### src/rtl/alsu_seg_display.sv
// ---------------------------------------------------------------------------
// alsu_seg_display
//
// Output stage for the 3-bit ALSU. The 6-bit ALSU result and its error
// indication are registered, the result is converted to two BCD digits by a
// sequential double-dabble FSM, and the digits are shown on a 4-digit,
// multiplexed, active-low 7-segment display. A sticky error latch replaces
// the number with "-Er-" until it is cleared.
//
// Ports
//   clk_i      single clock, rising edge
//   rst_i      asynchronous, active-high reset
//   result_i   ALSU result, unsigned 0..63
//   err_in_i   OR of the ALSU LEDs (invalid-operation indication)
//   err_clr_i  clears the error latch (ignored while an error is present)
//   an_o       anode enables, active-low, one-hot-low
//   seg_o      segments {g,f,e,d,c,b,a}, active-low
//   dp_o       decimal point, active-low, always off
//   busy_o     high while a conversion is in progress
//   done_o     one-cycle pulse when new BCD digits are loaded
// ---------------------------------------------------------------------------
module alsu_seg_display #(
  parameter int REFRESH_DIV = 100000
) (
  input  logic       clk_i,
  input  logic       rst_i,
  input  logic [5:0] result_i,
  input  logic       err_in_i,
  input  logic       err_clr_i,
  output logic [3:0] an_o,
  output logic [6:0] seg_o,
  output logic       dp_o,
  output logic       busy_o,
  output logic       done_o
);

  localparam int CNT_W = $clog2(REFRESH_DIV);
  localparam logic [CNT_W-1:0] CNT_LAST = CNT_W'(REFRESH_DIV - 1);

  localparam logic [6:0] GLYPH_BLANK = 7'b1111111;
  localparam logic [6:0] GLYPH_DASH  = 7'b0111111;
  localparam logic [6:0] GLYPH_E     = 7'b0000110;
  localparam logic [6:0] GLYPH_R     = 7'b0101111;

  typedef enum logic [1:0] {
    IDLE,
    CONV,
    LOAD
  } state_e;

  state_e state_q, state_d;

  logic [5:0] result_q;
  logic       errIn_q;
  logic       errLatch_q;

  logic [5:0] convVal_q, convVal_d;
  logic [5:0] shiftReg_q, shiftReg_d;
  logic [7:0] bcd_q, bcd_d;
  logic [2:0] step_q, step_d;
  logic [5:0] lastVal_q, lastVal_d;
  logic [3:0] ones_q, ones_d;
  logic [3:0] tens_q, tens_d;
  logic       done_q, done_d;

  logic [7:0]  adjusted;
  logic [13:0] shifted;

  logic [CNT_W-1:0] refreshCnt_q;
  logic [1:0]       digitIdx_q;
  logic [6:0]       glyph;
  logic [3:0]       an_q;
  logic [6:0]       seg_q;

  function automatic logic [6:0] digitGlyph(input logic [3:0] digit);
    logic [6:0] g;
    case (digit)
      4'd0:    g = 7'b1000000;
      4'd1:    g = 7'b1111001;
      4'd2:    g = 7'b0100100;
      4'd3:    g = 7'b0110000;
      4'd4:    g = 7'b0011001;
      4'd5:    g = 7'b0010010;
      4'd6:    g = 7'b0000010;
      4'd7:    g = 7'b1111000;
      4'd8:    g = 7'b0000000;
      4'd9:    g = 7'b0010000;
      default: g = GLYPH_BLANK;
    endcase
    return g;
  endfunction

  // Input stage: the ALSU outputs are captured every edge so the rest of the
  // block only ever sees registered values.
  always_ff @(posedge clk_i or posedge rst_i) begin
    if (rst_i) begin
      result_q <= '0;
      errIn_q  <= 1'b0;
    end else begin
      result_q <= result_i;
      errIn_q  <= err_in_i;
    end
  end

  // Sticky error latch. A pending error always beats a clear request, so a
  // clear only takes effect once the registered error indication is low.
  always_ff @(posedge clk_i or posedge rst_i) begin
    if (rst_i) begin
      errLatch_q <= 1'b0;
    end else if (errIn_q) begin
      errLatch_q <= 1'b1;
    end else if (err_clr_i) begin
      errLatch_q <= 1'b0;
    end
  end

  // Double-dabble conversion FSM. The converted value is kept separately
  // from the shift register because the shift register is emptied by the
  // time LOAD records which value is now on display.
  always_comb begin
    state_d    = state_q;
    convVal_d  = convVal_q;
    shiftReg_d = shiftReg_q;
    bcd_d      = bcd_q;
    step_d     = step_q;
    lastVal_d  = lastVal_q;
    ones_d     = ones_q;
    tens_d     = tens_q;
    done_d     = 1'b0;

    adjusted = bcd_q;
    if (bcd_q[3:0] >= 4'd5) begin
      adjusted[3:0] = bcd_q[3:0] + 4'd3;
    end
    if (bcd_q[7:4] >= 4'd5) begin
      adjusted[7:4] = bcd_q[7:4] + 4'd3;
    end
    shifted = {adjusted, shiftReg_q} << 1;

    case (state_q)
      IDLE: begin
        if (result_q != lastVal_q) begin
          state_d    = CONV;
          convVal_d  = result_q;
          shiftReg_d = result_q;
          bcd_d      = '0;
          step_d     = '0;
        end
      end
      CONV: begin
        bcd_d      = shifted[13:6];
        shiftReg_d = shifted[5:0];
        step_d     = step_q + 3'd1;
        if (step_q == 3'd5) begin
          state_d = LOAD;
        end
      end
      LOAD: begin
        ones_d    = bcd_q[3:0];
        tens_d    = bcd_q[7:4];
        lastVal_d = convVal_q;
        done_d    = 1'b1;
        state_d   = IDLE;
      end
      default: begin
        state_d = IDLE;
      end
    endcase
  end

  // FSM and conversion datapath registers.
  always_ff @(posedge clk_i or posedge rst_i) begin
    if (rst_i) begin
      state_q    <= IDLE;
      convVal_q  <= '0;
      shiftReg_q <= '0;
      bcd_q      <= '0;
      step_q     <= '0;
      lastVal_q  <= '0;
      ones_q     <= '0;
      tens_q     <= '0;
      done_q     <= 1'b0;
    end else begin
      state_q    <= state_d;
      convVal_q  <= convVal_d;
      shiftReg_q <= shiftReg_d;
      bcd_q      <= bcd_d;
      step_q     <= step_d;
      lastVal_q  <= lastVal_d;
      ones_q     <= ones_d;
      tens_q     <= tens_d;
      done_q     <= done_d;
    end
  end

  // Refresh timer: each digit stays lit for REFRESH_DIV cycles and the
  // two-bit index wraps 3->0 naturally with no gap cycle.
  always_ff @(posedge clk_i or posedge rst_i) begin
    if (rst_i) begin
      refreshCnt_q <= '0;
      digitIdx_q   <= '0;
    end else if (refreshCnt_q == CNT_LAST) begin
      refreshCnt_q <= '0;
      digitIdx_q   <= digitIdx_q + 2'd1;
    end else begin
      refreshCnt_q <= refreshCnt_q + CNT_W'(1);
    end
  end

  // Glyph for the digit position currently selected. In error mode the
  // display reads "-Er-" from the left; otherwise only the two low digits
  // show the number, with a leading zero suppressed in the tens position.
  always_comb begin
    glyph = GLYPH_BLANK;
    if (errLatch_q) begin
      case (digitIdx_q)
        2'd0:    glyph = GLYPH_DASH;
        2'd1:    glyph = GLYPH_R;
        2'd2:    glyph = GLYPH_E;
        default: glyph = GLYPH_DASH;
      endcase
    end else begin
      case (digitIdx_q)
        2'd0:    glyph = digitGlyph(ones_q);
        2'd1:    glyph = (tens_q == 4'd0) ? GLYPH_BLANK : digitGlyph(tens_q);
        default: glyph = GLYPH_BLANK;
      endcase
    end
  end

  // Display drivers are registered so anode and segment lines switch on
  // the same edge and never glitch between digits.
  always_ff @(posedge clk_i or posedge rst_i) begin
    if (rst_i) begin
      an_q  <= 4'b1111;
      seg_q <= GLYPH_BLANK;
    end else begin
      an_q  <= ~(4'b0001 << digitIdx_q);
      seg_q <= glyph;
    end
  end

  assign an_o   = an_q;
  assign seg_o  = seg_q;
  assign dp_o   = 1'b1;
  assign busy_o = (state_q != IDLE);
  assign done_o = done_q;

endmodule

### config.mk
export PLATFORM = ihp-sg13g2
export DESIGN_NAME = alsu_seg_display
export DESIGN_NICKNAME = d
export VERILOG_FILES = /design/src/rtl/alsu_seg_display.sv
export SDC_FILE = /design/constraint.sdc
export NUM_CORES = 1
export LEC_CHECK = 0
export ABC_AREA = 1
export BUFFER_PORTS_ARGS = -buffer_cell sg13g2_buf_2
export CAP_MARGIN = 20
export CORE_AREA = 20 20 128 131
export DETAILED_ROUTE_END_ITERATION = 8
export DIE_AREA = 0 0 148 151
export PLACE_DENSITY = 0.72
export SLEW_MARGIN = 20
export SYNTH_ARGS = -nofsm -noshare
export SYNTH_HDL_FRONTEND = slang
export SYNTH_SLANG_ARGS = --single-unit
### constraint.sdc
create_clock -name clk_i -period 3.7 [get_ports clk_i]
set_input_delay 0.74 -clock clk_i [delete_from_list [all_inputs] [get_ports clk_i]]
set_output_delay 0.74 -clock clk_i [all_outputs]
set_load 0.1 [all_outputs]
==> results of run 1 <==
-- power by group through the flow --
stage	Combinational [mW]	Sequential [mW]	Clock [mW]
after floorplan	0.381	1.47	0
after global placement	0.465	1.48	0
after detailed placement	0.475	1.48	0
after CTS	0.479	1.47	0.546
after global routing	0.539	1.48	0.573
final	0.478	1.47	0.532
-- area by class of cell --
cell class	count	area, sq um	area share (%)
Tie cell	1	7.26	0.104
Clock buffer	17	392	5.64
Clock inverter	2	10.9	0.157
Inverter	69	376	5.41
Sequential cell	78	3820	55.0
Timing Repair Buffer	41	337	4.86
Multi-Input combinational cell	222	2000	28.8
-- kinds of logic after synthesis --
kind of cell / count (synthesis) / synth area share [%]
compound gates: 80 / 11.9
other cells: 1 / 0.116
xor+xnor: 12 / 2.78
flops: 78 / 61.1
simple gates: 130 / 17.3
buf+inv: 76 / 6.81
-- critical path: stages, from the launching register on --
cell      delay [ps]
dfrbpq_1         180
inv_1             60
nand2_1           70
buf_2            200
-- layer usage --
metal   vias to the layer above  global-route usage [%]  wire [um]
Metal3                       40                    8.81       3640
Metal4                        4                       0        159
Metal5                        -                       0         15
Metal1                     1371                       -          -
Metal2                     1064                    14.8       4550
-- synthesized netlist by cell type (all sizes together) --
| master | count | area [sq um] |
|---|---|---|
| dfrbpq | 78 | 3820 |
| inv | 69 | 376 |
| nand2 | 46 | 341 |
| o21ai | 42 | 381 |
| nor2 | 38 | 276 |
| a21oi | 32 | 290 |
| nor3 | 13 | 140 |
| nor2b | 10 | 94.3 |
| nand3 | 9 | 81.6 |
| buf | 7 | 50.8 |
| nand4 | 7 | 76.2 |
| xnor2 | 7 | 102 |
| xor2 | 5 | 72.6 |
| nand2b | 4 | 41.7 |
| a21o | 3 | 38.1 |
| a22oi | 2 | 21.7 |
| a221oi | 1 | 14.5 |
| and2 | 1 | 9.07 |
| nand3b | 1 | 12.7 |
| nor4 | 1 | 10.9 |
| tiehi | 1 | 7.26 |
-- final timing paths --
path	startpoint	endpoint	slack [ps]	cells after the start
max	state_q[1]$_DFFE_PP0P_	busy_o	2110	3
min	errIn_q$_DFF_PP0_	errLatch_q$_DFFE_PP0P_	280	2
max reg2reg	refreshCnt_q[0]$_DFF_PP0_	refreshCnt_q[16]$_DFF_PP0_	2120	9
min reg2reg	errIn_q$_DFF_PP0_	errLatch_q$_DFFE_PP0P_	280	2
max in group asynchronous	rst_i	bcd_q[7]$_DFFE_PP0P_	2230	5
min in group asynchronous	rst_i	done_o$_DFF_PP0_	690	2
-- state kept, by name, summed over array words and instances, names as in the netlist --
register,flops
refreshCnt_q,17
bcd_q,8
seg_o,7
convVal_q,6
lastVal_q,6
result_q,6
shiftReg_q,6
an_o,4
ones_q,4
tens_q,4
step_q,3
digitIdx_q,2
state_q,2
done_o,1
errIn_q,1
errLatch_q,1
-- stage by stage --
stage          setup slack (ps)  power [mW]  utilization, %  hold slack [ps]
2_1_floorplan              1400        1.85               -              250
3_3_place_gp               1890        1.94            57.5              267
3_5_place_dp               1880        1.96            57.5              267
4_1_cts                    2080        2.50            61.0              276
5_1_grt                    1970        2.60            61.0              289
6_report                   2110        2.48            61.0              276
==> impl_metrics.tcl, run 1 <==
set metrics [dict create \
    viasPerCell 5.77 \
    ios 24 \
    htree_levels 4 \
    power.internal_mw 1.89 \
    ys_seq_area_share_pct 61.1 \
    drive_gt1_share_pct 10.7 \
    dp.cells 411 \
    worstSetupPathType "flip-flop to output pin" \
    gp_congestion 0.483 \
    insertion_delay_ps 330 \
    grt_overflow 0 \
    dpl_cell_area_sq_mm 0.00654 \
    hold_class "flip-flop to flip-flop" \
    clkPwrFrac_pct 21.5 \
    cp_data_arrival_time_ps 850 \
    area_growth_pct 11.0 \
    drv_fanout 1 \
    fin_cells 430 \
    layout_commonest_cell "dfrbpq_1" \
    slew_violations 0 \
    cts-hold-fix-buffers 0 \
    die_h_um 151 \
    rsz0062_at_grt "false" \
    critPathRequiredTime_ps 2960 \
    p_switching_mw 0.591 \
    drv_cap 0 \
    fillers 581 \
    fmax_mhz 630 \
    place.detailed.hpwl_um 6210 \
    postRouteAntennaNets 0 \
    combPwrFrac_pct 19.3 \
    setup_viol 0 \
    layout_common_cells "dfrbpq_1, inv_1, nand2_1" \
    leakagePower_nw 313 \
    grt_pass1_wl_um 14300 \
    drtIter0Drc 109 \
    port_buffers 22 \
    detail_route.wl_per_cell_um 19.5 \
    ys_ff_latch 78 \
    initial_core_util_pct 55.0 \
    cts_tree "done" \
    cts_buffers 17 \
    netSwitchingFraction_pct 23.8 \
    die_x_um 148 \
    synth_fp_nets 387 \
    grt_pass1_vias 2520 \
    clk_pin_slew_ps 30 \
    syn_avg_cell_area_sq_um 16.6 \
    fin_skew_ps 2.66 \
    max-vdd-ir-drop_uv 5860 \
    drc 0 \
    violations "fanout limit" \
    yosysWarnings 1 \
    cts_buffer_depth 2 \
    stdcell_area_sq_mm 0.00695 \
    p_seq_share_pct 59.3 \
    synth_area_sq_mm 0.00626 \
    synth_cell_type_count 25 \
    cts_sinks 78 \
    worst_pin_slew_ps 268 \
    grtUsageTotal_pct 5.70 \
    nets 440 \
    cp_max_fo 3 \
    final.period_utilization_pct 42.9 \
    num_rows 28 \
    synth_cells 377 \
    finalSetupTns_ps 0 \
    die-area_sq_mm 0.0223 \
    slew_headroom_pct 89.3 \
    critPathLaunchType "flip-flop" \
    critPathCaptureType "output pin" \
    coreArea_sq_mm 0.0114 \
    wl_um 8370 \
    nWellTaps 0 \
    p_per_area_mw_per_mm2 357 \
    ctsResizeCount 0 \
    first_pass_iters 4 \
    antennaDiodeCount 0 \
    cts-root-buf "buf_4" \
    dr_total_vias 2479 \
    post-route-min-period_ps 1590 \
    status "finished, violations left" \
    antenna_found_initial 0 \
    finalHoldViolCount 0 \
    postCtsSetupRepairBufs 0 \
    grt_max_degree 17 \
]
No activity file was read; power rests on OpenSTA's default activity.
==> run 2, diff against run 1 <==
--- a/config.mk
+++ b/config.mk
@@ -8,9 +8,9 @@
 export ABC_AREA = 1
 export BUFFER_PORTS_ARGS = -buffer_cell sg13g2_buf_2
 export CAP_MARGIN = 20
-export CORE_AREA = 20 20 128 131
+export CORE_AREA = 20 20 130 133
 export DETAILED_ROUTE_END_ITERATION = 8
-export DIE_AREA = 0 0 148 151
+export DIE_AREA = 0 0 150 153
 export PLACE_DENSITY = 0.72
 export SLEW_MARGIN = 20
 export SYNTH_ARGS = -nofsm -noshare
==> constraint.sdc (replaced) <==
create_clock -name clk_i -period 1.35 [get_ports clk_i]
set_input_delay 0.27 -clock clk_i [delete_from_list [all_inputs] [get_ports clk_i]]
set_output_delay 0.27 -clock clk_i [all_outputs]
set_load 0.1 [all_outputs]
==> run 2 against run 1 <==
- the flow still finishes with violations (fanout limit)
- count of clock-buffer cells in the layout did not move
- setup slack got worse by 2100 ps
- final cell count rose by 4.9%
- total power rose to 2.8 times the previous value
- design area rose by 3.3%
- clock power rose to 2.7 times the previous value
- die area rose by 2.7%
- non-clock buffer count rose by 21
- wire length rose by 1.8%
- flip-flop and latch count did not move
- critical path type is now flip-flop to flip-flop
- largest power group unchanged
- highest routed layer is now Metal4
==> impl_metrics.tcl, run 2 (synthesis results as in run 1) <==
set metrics [dict create \
    status "finished, violations left" \
    violations "fanout limit" \
    slowest_stage "dfrbpq_2" \
    area_growth_pct 14.7 \
    initial_core_util_pct 52.2 \
    layout_common_cells "dfrbpq_1, inv_1, nand2_1" \
    port_buffers 22 \
    cts_tree "done" \
    cpPeakStageDelay_ps 190 \
    drive_gt1_share_pct 11.8 \
    die-area_sq_mm 0.0230 \
    post-route-min-period_ps 1330 \
    slew_headroom_pct 91.3 \
    die_x_um 150 \
    multiInputGateArea_sq_mm 0.00200 \
    grt_pass1_vias 2504 \
    power.internal_mw 5.20 \
    cp_common_cell "nor3_2" \
    final.period_utilization_pct 98.8 \
    regArea_sq_mm 0.00383 \
    insertion_delay_ps 330 \
    setup_viol 0 \
    rsz0062_at_grt "true" \
    crit_buf_inv 0 \
    ios 24 \
    p_per_area_mw_per_mm2 952 \
    dr_total_vias 2513 \
    drv_fanout 1 \
    nWellTaps 0 \
    clkPwrFrac_pct 21.4 \
    postRouteAntennaNets 0 \
    cp_max_fo 4 \
    slew_violations 0 \
    grt_overflow 0 \
    drc 0 \
    dpl_cell_area_sq_mm 0.00662 \
    nets 461 \
    netSwitchingFraction_pct 23.9 \
    fmax_mhz 750 \
    num_rows 29 \
    leakagePower_nw 339 \
    regMostFlops "refreshCnt_q" \
    htree_levels 4 \
    stdcell_area_sq_mm 0.00718 \
    viasPerCell 5.57 \
    fillers 626 \
    detail_route.wl_per_cell_um 18.9 \
    clk_pin_slew_ps 30 \
    combPwrFrac_pct 19.7 \
    coreArea_sq_mm 0.0120 \
    utilization_pct 59.8 \
    grt_max_degree 17 \
    largest_reg_flops 17 \
    cp_data_arrival_time_ps 1550 \
    antennaDiodeCount 0 \
    cts_buffers 17 \
    cts_sinks 78 \
    hold_class "input port to flip-flop" \
    antenna_found_initial 0 \
    max-vdd-ir-drop_uv 11400 \
    cts-root-buf "buf_4" \
    critPathRequiredTime_ps 1560 \
    worstPathCellList "nand2_2 -> nor3_2 -> nand4_1 -> nor3_2 -> nand4_1 -> nor3_2 -> nand2_2 -> nand2b_2 -> nor2b_2" \
    wl_um 8520 \
    finalHoldViolCount 0 \
    drtIter0Drc 102 \
    cp_top_family "simple AND/OR/NAND/NOR gates" \
    drv_cap 0 \
    critPathCaptureType "flip-flop" \
    place.detailed.hpwl_um 6300 \
    grt_pass1_wl_um 14200 \
    grtUsageTotal_pct 5.41 \
    first_pass_iters 4 \
    die_h_um 153 \
    fin_skew_ps 2.59 \
    worst_pin_slew_ps 218 \
    critPathLaunchType "flip-flop" \
    layout_commonest_cell "dfrbpq_1" \
    gp_congestion 0.476 \
    cts_buffer_depth 2 \
    p_seq_share_pct 58.9 \
    p_switching_mw 1.63 \
    worstSetupPathType "flip-flop to flip-flop" \
]
## run 2: changes by cell type in the layout (fill, tap and decap cells not counted), sizes merged
cell,change
buf,+14
dlygate4sd3,+7
## run 2: cell type report
cell class / count / area share (%)
Clock buffer: 17 / 5.46
Clock inverter: 2 / 0.152
Inverter: 69 / 5.26
Multi-Input combinational cell: 222 / 27.9
Sequential cell: 78 / 53.3
Tie cell: 1 / 0.101
Timing Repair Buffer: 62 / 7.79
## run 2: through the flow
| stage | total power, mW | setup WS (ps) | instances | TNS, ps | hold WS (ps) |
|---|---|---|---|---|---|
| final | 6.83 | 16.1 | 451 | 0 | 82.6 |
| after CTS | 6.87 | 15.5 | 439 | 0 | 8.70 |
| after global routing | 7.17 | -112 | 451 | -204 | 70.7 |
| after detailed placement | 5.39 | 36.2 | 420 | 0 | 262 |
| after global placement | 5.33 | 124 | 420 | 0 | 253 |
| after floorplan | 5.06 | -1.34 | 377 | -1.34 | 250 |
## run 2: power groups by stage
stage          clock network, mW  registers [mW]  logic, mW
2_1_floorplan                  0            4.02       1.04
3_3_place_gp                   0            4.04       1.29
3_5_place_dp                   0            4.06       1.34
4_1_cts                     1.50            4.02       1.35
5_1_grt                     1.58            4.06       1.53
6_report                    1.46            4.02       1.35
## run 2: final timing paths
check	startpoint	endpoint	slack [ps]	cells past startpoint
max in group asynchronous	rst_i	seg_o[0]$_DFF_PP1_	740	4
worst min-delay path	err_clr_i	errLatch_q$_DFFE_PP0P_	80	2
worst max-delay path	refreshCnt_q[0]$_DFF_PP0_	refreshCnt_q[16]$_DFF_PP0_	20	9
worst max register to register	refreshCnt_q[0]$_DFF_PP0_	refreshCnt_q[16]$_DFF_PP0_	20	9
min in group asynchronous	rst_i	refreshCnt_q[16]$_DFF_PP0_	180	2
worst min register to register	errIn_q$_DFF_PP0_	errLatch_q$_DFFE_PP0P_	270	2
## run 2: what timing repair did
action | CTS | global route
endpoints found under the setup margin | 0 | 4
hold buffers | 0 | 7
gates resized for setup | 0 | 3
endpoints found under the hold margin | 0 | 7
setup buffers | 0 | 5
## run 2: worst reg2reg max path: stages (launching register included)
cell,delay (ps)
dfrbpq_2,190
nand2_2,70
nor3_2,100
nand4_1,160
nor3_2,140
nand4_1,150
nor3_2,180
nand2_2,100
nand2b_2,40
nor2b_2,90
## run 2: per-layer routing
layer	track usage [%]	up-vias	share of wire [%]	wire length [um]
Metal5	0	-	0	0
Metal4	0	0	0.82	70
Metal3	8.21	19	42	3540
Metal2	14.0	1087	58	4910
Metal1	-	1407	-	-
